$ cat src/rtl/gate_count_tx_if.sv
// Pin bundle between the gated counter/transmitter and its surroundings.
// Latency: none, wires only.
// Backpressure: none; the serial side is free-running and the gate is never throttled.
interface gate_count_tx_if #(
  parameter int LED_BITS = 8
);
  logic                ena;
  logic                serout;
  logic                sclk;
  logic                frame_act;
  logic                busy;
  logic                done;
  logic                overrun;
  logic [LED_BITS-1:0] leds;

  // Environment side: drives the gate and observes the serial/LED outputs.
  modport master (
    output ena,
    input  serout, sclk, frame_act, busy, done, overrun, leds
  );

  // Design side.
  modport slave (
    input  ena,
    output serout, sclk, frame_act, busy, done, overrun, leds
  );
endinterface

$ cat src/rtl/gate_count_tx.sv
// Gated cycle counter whose result is serialised MSB-first as {ovf, count} on a divided bit clock.
// Latency: ena fall to snapshot SYNC_STAGES+1 cycles; snapshot to LOAD 1 cycle when idle; frame 1+(WIDTH+2)*2*DIV cycles.
// Backpressure: none; a one-deep pending slot buffers one snapshot, a newer one overwrites it and sets sticky overrun.
module gate_count_tx #(
  parameter int WIDTH       = 31,
  parameter int DIV         = 5000,
  parameter int SYNC_STAGES = 2,
  parameter int LED_BITS    = 8
) (
  input logic           clk,
  input logic           reset,
  gate_count_tx_if.slave bus
);

  localparam int TW = (DIV > 1) ? $clog2(DIV) : 1;
  localparam int BW = $clog2(WIDTH + 1);
  localparam logic [TW-1:0]    TLAST = TW'(DIV - 1);
  localparam logic [WIDTH-1:0] CMAX  = '1;

  typedef enum logic [1:0] {IDLE, LOAD, SHIFT, GAP} state_t;

  state_t state, next_state;

  logic [SYNC_STAGES-1:0] sync;
  logic                   gate_s, gate_d, rise, fall;
  logic [WIDTH-1:0]       count;
  logic                   ovf;
  logic [WIDTH:0]         snap;
  logic                   pending;
  logic                   overrun_q;
  logic [LED_BITS-1:0]    leds_q;
  logic [WIDTH:0]         shreg;
  logic [BW-1:0]          bitcnt;
  logic [TW-1:0]          timer;
  logic                   half;
  logic                   tick;
  logic                   serout_c, sclk_c, frame_c, busy_c, done_c;

  assign gate_s = sync[SYNC_STAGES-1];
  assign rise   = gate_s & ~gate_d;
  assign fall   = ~gate_s & gate_d;
  assign tick   = (timer == TLAST);

  // Bring the asynchronous gate into clk and keep a delayed copy for edge detection.
  always_ff @(posedge clk or posedge reset) begin
    if (reset) begin
      sync   <= '0;
      gate_d <= 1'b0;
    end else begin
      sync   <= {sync[SYNC_STAGES-2:0], bus.ena};
      gate_d <= gate_s;
    end
  end

  // Saturating count of cycles with the synchronised gate high; the rise cycle counts as the first.
  always_ff @(posedge clk or posedge reset) begin
    if (reset) begin
      count <= '0;
      ovf   <= 1'b0;
    end else if (rise) begin
      count <= WIDTH'(1);
      ovf   <= 1'b0;
    end else if (gate_s) begin
      if (count == CMAX) ovf   <= 1'b1;
      else               count <= count + WIDTH'(1);
    end
  end

  // Snapshot at gate fall into the pending slot; overwriting an unconsumed snapshot is an overrun.
  always_ff @(posedge clk or posedge reset) begin
    if (reset) begin
      snap      <= '0;
      pending   <= 1'b0;
      overrun_q <= 1'b0;
      leds_q    <= '0;
    end else begin
      if (fall) begin
        snap    <= {ovf, count};
        leds_q  <= count[WIDTH-1 -: LED_BITS];
        pending <= 1'b1;
        // LOAD consumes the slot in this same cycle, so refilling it then is not an overrun.
        if (pending && state != LOAD) overrun_q <= 1'b1;
      end else if (state == LOAD) begin
        pending <= 1'b0;
      end
    end
  end

  // State register.
  always_ff @(posedge clk or posedge reset) begin
    if (reset) state <= IDLE;
    else       state <= next_state;
  end

  // Shift register, bit counter and half-period timer; timer and phase restart on entry to SHIFT and GAP.
  always_ff @(posedge clk or posedge reset) begin
    if (reset) begin
      shreg  <= '0;
      bitcnt <= '0;
      timer  <= '0;
      half   <= 1'b0;
    end else begin
      case (state)
        LOAD: begin
          shreg  <= snap;
          bitcnt <= BW'(WIDTH);
          timer  <= '0;
          half   <= 1'b0;
        end
        SHIFT: begin
          if (tick) begin
            timer <= '0;
            if (!half) begin
              half <= 1'b1;
            end else begin
              half <= 1'b0;
              if (bitcnt != '0) begin
                shreg  <= {shreg[WIDTH-1:0], 1'b0};
                bitcnt <= bitcnt - BW'(1);
              end
            end
          end else begin
            timer <= timer + TW'(1);
          end
        end
        GAP: begin
          if (tick) begin
            timer <= '0;
            half  <= ~half;
          end else begin
            timer <= timer + TW'(1);
          end
        end
        default: begin
          timer <= '0;
          half  <= 1'b0;
        end
      endcase
    end
  end

  // Next state and Moore-style serial outputs.
  always_comb begin
    next_state = state;
    serout_c   = 1'b0;
    sclk_c     = 1'b0;
    frame_c    = 1'b0;
    busy_c     = 1'b0;
    done_c     = 1'b0;
    case (state)
      IDLE: begin
        if (pending) next_state = LOAD;
      end
      LOAD: begin
        busy_c     = 1'b1;
        next_state = SHIFT;
      end
      SHIFT: begin
        busy_c   = 1'b1;
        frame_c  = 1'b1;
        serout_c = shreg[WIDTH];
        sclk_c   = half;
        if (tick && half && bitcnt == '0) next_state = GAP;
      end
      GAP: begin
        busy_c = 1'b1;
        if (tick && half) begin
          done_c     = 1'b1;
          next_state = IDLE;
        end
      end
      default: next_state = IDLE;
    endcase
  end

  assign bus.serout    = serout_c;
  assign bus.sclk      = sclk_c;
  assign bus.frame_act = frame_c;
  assign bus.busy      = busy_c;
  assign bus.done      = done_c;
  assign bus.overrun   = overrun_q;
  assign bus.leds      = leds_q;

endmodule

$ cat src/flat_wrapper.sv
// flat-port wrapper written by rule: the top's interface ports become plain ports
module gate_count_tx_flat 
#(
  parameter int WIDTH       = 31,
  parameter int DIV         = 5000,
  parameter int SYNC_STAGES = 2,
  parameter int LED_BITS    = 8
)
  (clk, reset, bus_ena, bus_serout, bus_sclk, bus_frame_act, bus_busy, bus_done, bus_overrun, bus_leds);
  gate_count_tx_if #(.LED_BITS(LED_BITS)) bus_i ();
  input logic clk;
  input logic reset;
  input wire logic [$bits(bus_i.ena)-1:0] bus_ena;
  output wire logic [$bits(bus_i.serout)-1:0] bus_serout;
  output wire logic [$bits(bus_i.sclk)-1:0] bus_sclk;
  output wire logic [$bits(bus_i.frame_act)-1:0] bus_frame_act;
  output wire logic [$bits(bus_i.busy)-1:0] bus_busy;
  output wire logic [$bits(bus_i.done)-1:0] bus_done;
  output wire logic [$bits(bus_i.overrun)-1:0] bus_overrun;
  output wire logic [$bits(bus_i.leds)-1:0] bus_leds;
  assign bus_i.ena = bus_ena;
  assign bus_serout = bus_i.serout;
  assign bus_sclk = bus_i.sclk;
  assign bus_frame_act = bus_i.frame_act;
  assign bus_busy = bus_i.busy;
  assign bus_done = bus_i.done;
  assign bus_overrun = bus_i.overrun;
  assign bus_leds = bus_i.leds;
  gate_count_tx #(.WIDTH(WIDTH), .DIV(DIV), .SYNC_STAGES(SYNC_STAGES), .LED_BITS(LED_BITS)) u_core (.clk(clk), .reset(reset), .bus(bus_i));
endmodule
$ cat config.mk
export PLATFORM = asap7
export DESIGN_NAME = gate_count_tx_flat
export DESIGN_NICKNAME = d
export VERILOG_FILES = /design/src/rtl/gate_count_tx_if.sv /design/src/rtl/gate_count_tx.sv /design/src/flat_wrapper.sv
export SDC_FILE = /design/constraint.sdc
export NUM_CORES = 1
export LEC_CHECK = 0
export BUFFER_PORTS_ARGS = -buffer_cell BUFx4_ASAP7_75t_R
export CAP_MARGIN = 20
export CORE_ASPECT_RATIO = 1.2
export CORE_UTILIZATION = 60
export CORNER = BC
export CTS_CLUSTER_SIZE = 8
export DETAILED_ROUTE_END_ITERATION = 16
export HOLD_SLACK_MARGIN = 15.0
export PLACE_DENSITY = 0.82
export SYNTH_ARGS = -nofsm -noshare
export SYNTH_HDL_FRONTEND = slang
export SYNTH_SLANG_ARGS = --single-unit
export TNS_END_PERCENT = 50
$ cat constraint.sdc
# times in ps, capacitances in fF
create_clock -name clk -period 507 [get_ports clk]
set_input_delay 76.05 -clock clk [delete_from_list [all_inputs] [get_ports clk]]
set_output_delay 76.05 -clock clk [all_outputs]
set_load 5 [all_outputs]
==> run_results.csv, run 1 <==
group,metric,value,unit
run_status,status,"finished clean",
min_path,hp-class,"in2reg",
clock_tree,cts.repair.resized,0,
grt,grt_pass1_wl,2.75,mm
finish,nets,763,
finish,syn_to_final_growth,13.0,%
worst_setup_path,worstPathArrival,241,ps
synth,synth.distinct_cells,36,
finish,final_layout_size_suffix_gt1_frac,0.194,
clock_tree,h-tree-depth,4,
synth,async_flop_share,1.00,
synth,yosysWarnings,1,
worst_setup_path,crit_chain,"INVx1, NAND2x1, INVx1, BUFx4",
clock_tree,clk_pin_slew,11,ps
worst_setup_path,crit_slowest_cell,"DFFASRHQNx1",
place,placed_cells,840,
timing,hold_violations,0,
grt,grt.overflow.total,0,
grt,grt_max_degree,84,
power,p_per_area,10100,nW/um^2
clock_tree,postCtsSetupBuffers,0,
worst_setup_path,cp-start-kind,"flip-flop",
drt,vias,6440,
timing,grt_setup_unrepaired,"no",
clock_tree,cts_buffers,17,
timing,drv_slew,0,
timing,slew_headroom,0.277,
clock_tree,clock_sinks,122,
drt,drt_iter0_markers,216,
grt,grt_pass1_vias,5803,
run,cap_viol_max_count,0,
timing,timing.hold.ws,30.1,ps
power,vdd_drop_max,2830,uV
place,gp_congestion,0.566,
worst_setup_path,worstPathRequired,431,ps
clock_tree,clock_latency,61,ps
power,p_leak,0.0495,uW
clock_tree,ctsRootBufferMaster,"BUFx4",
worst_setup_path,cp_max_fo,14,
synth,postSynthAreaPerCell,0.144,sq um
synth,synthesis.area,93.2,sq um
worst_setup_path,critPathMostFrequentCell,"INVx1",
timing,tns,0,ps
clock_tree,clockBufferDepth,2,
place,io_buffers,16,
worst_setup_path,critPathCaptureType,"output port",
grt,grt.total_usage,0.101,
synth,synth_flop_cell,"DFFASRHQNx1",
timing,fin_crit,317,ps
die,io_pins,17,
die,die_height,15.6,um
drt,via_per_inst,7.38,
worst_setup_path,cp_top_family,"buffers and inverters",
place,pre_cts_slack,204,ps
timing,setup_violations,0,
finish,instances_no_fill,873,
worst_setup_path,regToRegSetupSlack,196,ps
place,hpwl,1.17,mm
drt,dr.pass1.iters,5,
timing,fin_worst_skew,3.49,ps
die,initial_core_util,0.608,
die,rows,50,
finish,final_cell_mix,"DFFASRHQNx1, TIEHIx1, INVx1",
timing,worstMarginPinSlew,231,ps
finish,diodes,0,
drt,routedWlPerCell,1.91,um
timing,final.setup.worst_slack,190,ps
die,die_x,13.4,um
die,dieArea,209,sq um
die,core,153,sq um
synth,ys_ff_latch,122,
drt,ant_nets,0,
synth,syn_inst,646,
worst_setup_path,max_stage_delay,60,ps
timing,max_freq,3160,MHz
timing,fin_crit_sh,0.625,
clock_tree,cts_tree,"built",
drt,drt_wl_total,1.67,mm
worst_setup_path,path_buf_inv,3,
synth,ys_seq_area_frac,0.496,
worst_setup_path,path_class,"reg2out",
drt,post-route-drc-count,0,
-- where the power goes --
group | internal (uW) | switching (uW)
Sequential | 363 | 51.7
Combinational | 111 | 110
Clock | 285 | 145
-- metrics by stage --
stage               power, uW  instance area, sq um   util
finish                   1070                   105  0.688
global route             1090                   105  0.688
floorplan                 614                  98.4      -
detailed placement        638                  99.7  0.651
global placement          632                  99.7  0.651
CTS                      1070                   105  0.687
-- path summary, 6_finish.rpt --
kind	start	to	cells past startpoint
max	u_core.state[1]	bus_frame_act	4
min	bus_ena	u_core.sync[0]	2
max reg2reg	u_core.state[1]	u_core.shreg[8]	5
min reg2reg	u_core.sync[0]	u_core.sync[1]	1
max in group asynchronous	reset	u_core.count[0]	3
min in group asynchronous	reset	u_core.shreg[29]	2
-- cells in the mapped netlist, types with 3 or more instances --
cell type	count	area share
BUFx6f	3	0.0047
AND4x1	12	0.013
OAI22x1	3	0.0047
AO221x1	37	0.058
DFFASRHQNx1	122	0.50
AND5x1	4	0.0050
XNOR2x2	3	0.0052
OR3x1	41	0.039
NAND2x1	30	0.028
BUFx2	41	0.032
AO21x1	11	0.010
AOI22x1	4	0.0063
OA211x2	5	0.0063
AOI21x1	4	0.0050
OAI21x1	10	0.013
AND2x2	20	0.019
OR5x1	11	0.014
INVx1	107	0.050
NOR2x1	19	0.018
AO22x1	5	0.0070
OR3x2	3	0.0033
NOR3x1	4	0.0069
OR4x1	15	0.016
OR2x2	17	0.016
OA21x2	40	0.044
AND3x1	60	0.056
-- routing by layer --
metal / wire (um) / part of all wire / GRT usage
M2: 557 / 0.33 / 0.228
M3: 888 / 0.53 / 0.209
M4: 172 / 0.10 / 0.0241
M5: 51 / 0.031 / 0.0334
M6: 0 / 0 / 0
M7: 0 / 0 / 0
-- what timing repair did --
action / CTS / global route
hold endpoints to repair: 0 / 1
hold buffers: 0 / 1
setup endpoints to repair: 0 / 0
-- cell families after synthesis --
logic type | synth area share
xor+xnor | 0.00861
flops | 0.496
simple gates | 0.239
other cells | 0.000470
buf+inv | 0.0889
compound gates | 0.167
-- sequential cells by signal, indices dropped and copies added (netlist names) --
register and cells:
u_core.shreg 32, u_core.count 31, u_core.snap 25, u_core.timer 13
u_core.bus.leds 7, u_core.bitcnt 5, u_core.state 2, u_core.sync 2
u_core.bus.overrun 1, u_core.gate_d 1, u_core.half 1, u_core.ovf 1
u_core.pending 1
-- cell type report --
class                           instances  area, sq um
Clock inverter                          3        0.248
Inverter                              107         4.69
Clock buffer                           29         5.25
Timing Repair Buffer                   20         2.03
Multi-Input combinational cell        370         38.6
Tie cell                              122         5.34
Fill cell                             716         47.8
Tap cell                              100         2.92
Sequential cell                       122         46.2
Note: power is estimated with default switching activity, not from simulation.
==> inputs of run 2 (changes only) <==
--- a/config.mk
+++ b/config.mk
@@ -5,10 +5,11 @@
 export SDC_FILE = /design/constraint.sdc
 export NUM_CORES = 1
 export LEC_CHECK = 0
+export ABC_AREA = 1
 export BUFFER_PORTS_ARGS = -buffer_cell BUFx4_ASAP7_75t_R
 export CAP_MARGIN = 20
 export CORE_ASPECT_RATIO = 1.2
-export CORE_UTILIZATION = 60
+export CORE_UTILIZATION = 57
 export CORNER = BC
 export CTS_CLUSTER_SIZE = 8
 export DETAILED_ROUTE_END_ITERATION = 16
==> constraint.sdc (replaced) <==
# times in ps, capacitances in fF
create_clock -name clk -period 260 [get_ports clk]
set_input_delay 39 -clock clk [delete_from_list [all_inputs] [get_ports clk]]
set_output_delay 39 -clock clk [all_outputs]
set_load 5 [all_outputs]
==> run 2 against run 1 <==
  * Clock skew grew 0.73 ps
  * Synthesized cell count up 28%
  * Highest routed layer unchanged
  * Global-route usage shrank 0.96 points
  * Wire length grew 11%
  * Clock power increased by 100%
  * Design area increased by 24%
  * First-iteration DRC count fell by 32%
  * Core utilization decreased by 3.1 points
  * Worst hold slack worse by 4.4 ps
==> run_results.csv, run 2 <==
group,metric,value,unit
run_status,status,"finished clean",
finish,final_layout_size_suffix_gt1_frac,0.193,
synth,synth-adder-area-share,0,
timing,drv_slew,0,
synth,synth_compound_area_frac,0.157,
timing,fin_crit_sh,0.976,
clock_tree,h-tree-depth,4,
min_path,hp-class,"in2async",
drt,post-route-drc-count,0,
finish,syn_to_final_growth,13.9,%
die,die_height,17.5,um
finish,diodes,0,
drt,vias,6999,
place,placed_cells,1056,
clock_tree,cts_buffers,17,
timing,fin_worst_skew,4.22,ps
finish,instances_no_fill,1107,
timing,max_freq,3940,MHz
timing,grt_setup_unrepaired,"yes",
run,cap_viol_max_count,0,
clock_tree,clock_sinks,122,
drt,via_per_inst,6.32,
drt,drt_iter0_markers,146,
worst_setup_path,path_class,"reg2out",
timing,fin_crit,254,ps
drt,drt_wl_total,1.85,mm
finish,final_common_cell,"NOR2x1",
finish,final_cell_mix,"NOR2x1, DFFASRHQNx1, TIEHIx1",
drt,routedWlPerCell,1.67,um
die,die_x,14.9,um
power,p_per_area,15800,nW/um^2
clock_tree,clockBufferDepth,2,
synth,post-synth-top-count-cell,"NOR2x1",
synth,ys_top_cells_by_count,"NOR2x1, DFFASRHQNx1, INVx1",
synth,synth_xor_area_frac,0.0266,
drt,dr.pass1.iters,4,
finish,largest-register,"u_core.shreg",
place,io_buffers,16,
die,initial_core_util,0.577,
synth,synth_top_area_share,0.404,
grt,grt.overflow.total,0,
synth,ys_seq_area_frac,0.404,
worst_setup_path,worstPathRequired,221,ps
synth,yosysTopAreaCell,"DFFASRHQNx1",
synth,syn_inst,828,
worst_setup_path,crit_start,"u_core.timer[11]",
die,core,199,sq um
finish,nets,984,
die,rows,57,
synth,postSynthAreaPerCell,0.138,sq um
timing,hold_violations,0,
clock_tree,clk_pin_slew,12,ps
worst_setup_path,worstPathArrival,215,ps
synth,synth.distinct_cells,27,
synth,synth_comb_area_leader,"simple AND/OR/NAND/NOR gates",
place,gp_congestion,0.557,
synth,synthTopCellsByArea,"DFFASRHQNx1, NOR2x1, OAI21x1, NAND2x2, NAND2x1",
timing,worstMarginPinSlew,136,ps
grt,grt_pass1_vias,6585,
synth,synthesis.area,115,sq um
finish,top_regs,"u_core.shreg (32), u_core.count (31), u_core.snap (25)",
die,io_pins,17,
grt,grt_max_degree,45,
grt,grt_pass1_wl,3.11,mm
worst_setup_path,critPathCaptureType,"output port",
synth,ys_ff_latch,122,
synth,synth_simple_gate_area_frac,0.333,
die,dieArea,262,sq um
finish,largest_register_ffs,32,
synth,synth_flop_cell,"DFFASRHQNx1",
finish,final_util,0.657,
grt,grt.total_usage,0.0910,
clock_tree,cts_tree,"built",
worst_setup_path,cp_max_fo,4,
synth,yosysWarnings,1,
timing,setup_violations,0,
clock_tree,clock_latency,62,ps
power,p_leak,0.0677,uW
clock_tree,ctsRootBufferMaster,"BUFx4",
worst_setup_path,reg2reg_from,"u_core.state[1]",
place,hpwl,1.37,mm
drt,ant_nets,0,
worst_setup_path,cp-start-kind,"flip-flop",
timing,slew_headroom,0.574,
power,vdd_drop_max,7710,uV
synth,async_flop_share,1.00,
run 2: cells by family after synthesis:
family / Yosys count
compound gates: 173
other cells: 1
buf+inv: 157
xor+xnor: 19
flops: 122
simple gates: 356
run 2: worst max-delay path, stage by stage, from the launching register on:
cell,delay (ps)
DFFASRHQNx1,49
AND2x2,21
NAND2x1,11
NOR3x1,13
NAND3x1,23
NOR2x1,11
BUFx4,23
run 2: final timing paths:
path	cells after the start	slack [ps]	end
min in group clk	1	29	u_core.sync[1]
worst min register to register	1	29	u_core.sync[1]
worst max-delay path	6	6	bus_done
max in group asynchronous	6	156	u_core.snap[14]
worst min-delay path	5	26	u_core.shreg[16]
worst max register to register	6	24	u_core.shreg[15]
run 2: report_power, final:
part	switching, uW	internal [uW]
Combinational	419	195
Sequential	48.4	529
Clock	284	587
run 2: layout make-up:
class / count / area (sq um)
clock buffer: 28 / 5.48
tie: 122 / 5.34
fill: 981 / 68.1
clock inverter: 3 / 0.219
tap: 114 / 3.32
multi-input combinational: 548 / 59.3
timing repair buffer: 59 / 5.69
inverter: 111 / 4.94
sequential: 122 / 46.2
run 2: through the flow:
step	worst slack [ps]	total power (uW)	cell area, sq um	setup TNS [ps]	hold WS [ps]
floorplan	38.1	1150	120	0	29.0
global placement	34.8	1160	123	0	32.0
detailed placement	32.9	1170	123	0	31.9
CTS	1.82	2040	129	0	15.8
global route	-2.46	2120	131	-2.46	26.7
finish	6.14	2060	131	0	25.7
run 2: timing repair:
item / CTS / global route
endpoints found under the setup margin: 1 / 2
endpoints found under the hold margin: 23 / 2
hold buffers: 5 / 2
setup buffers: 3 / 10
resized for setup: 1 / 2
pin swaps: 0 / 3
run 2: per-layer routing:
metal,routed length (um),GRT usage,part of all wire
M7,0,0,0
M6,0,0,0
M5,29,0.0197,0.016
M4,100,0.0195,0.054
M3,1030,0.203,0.56
M2,683,0.199,0.37
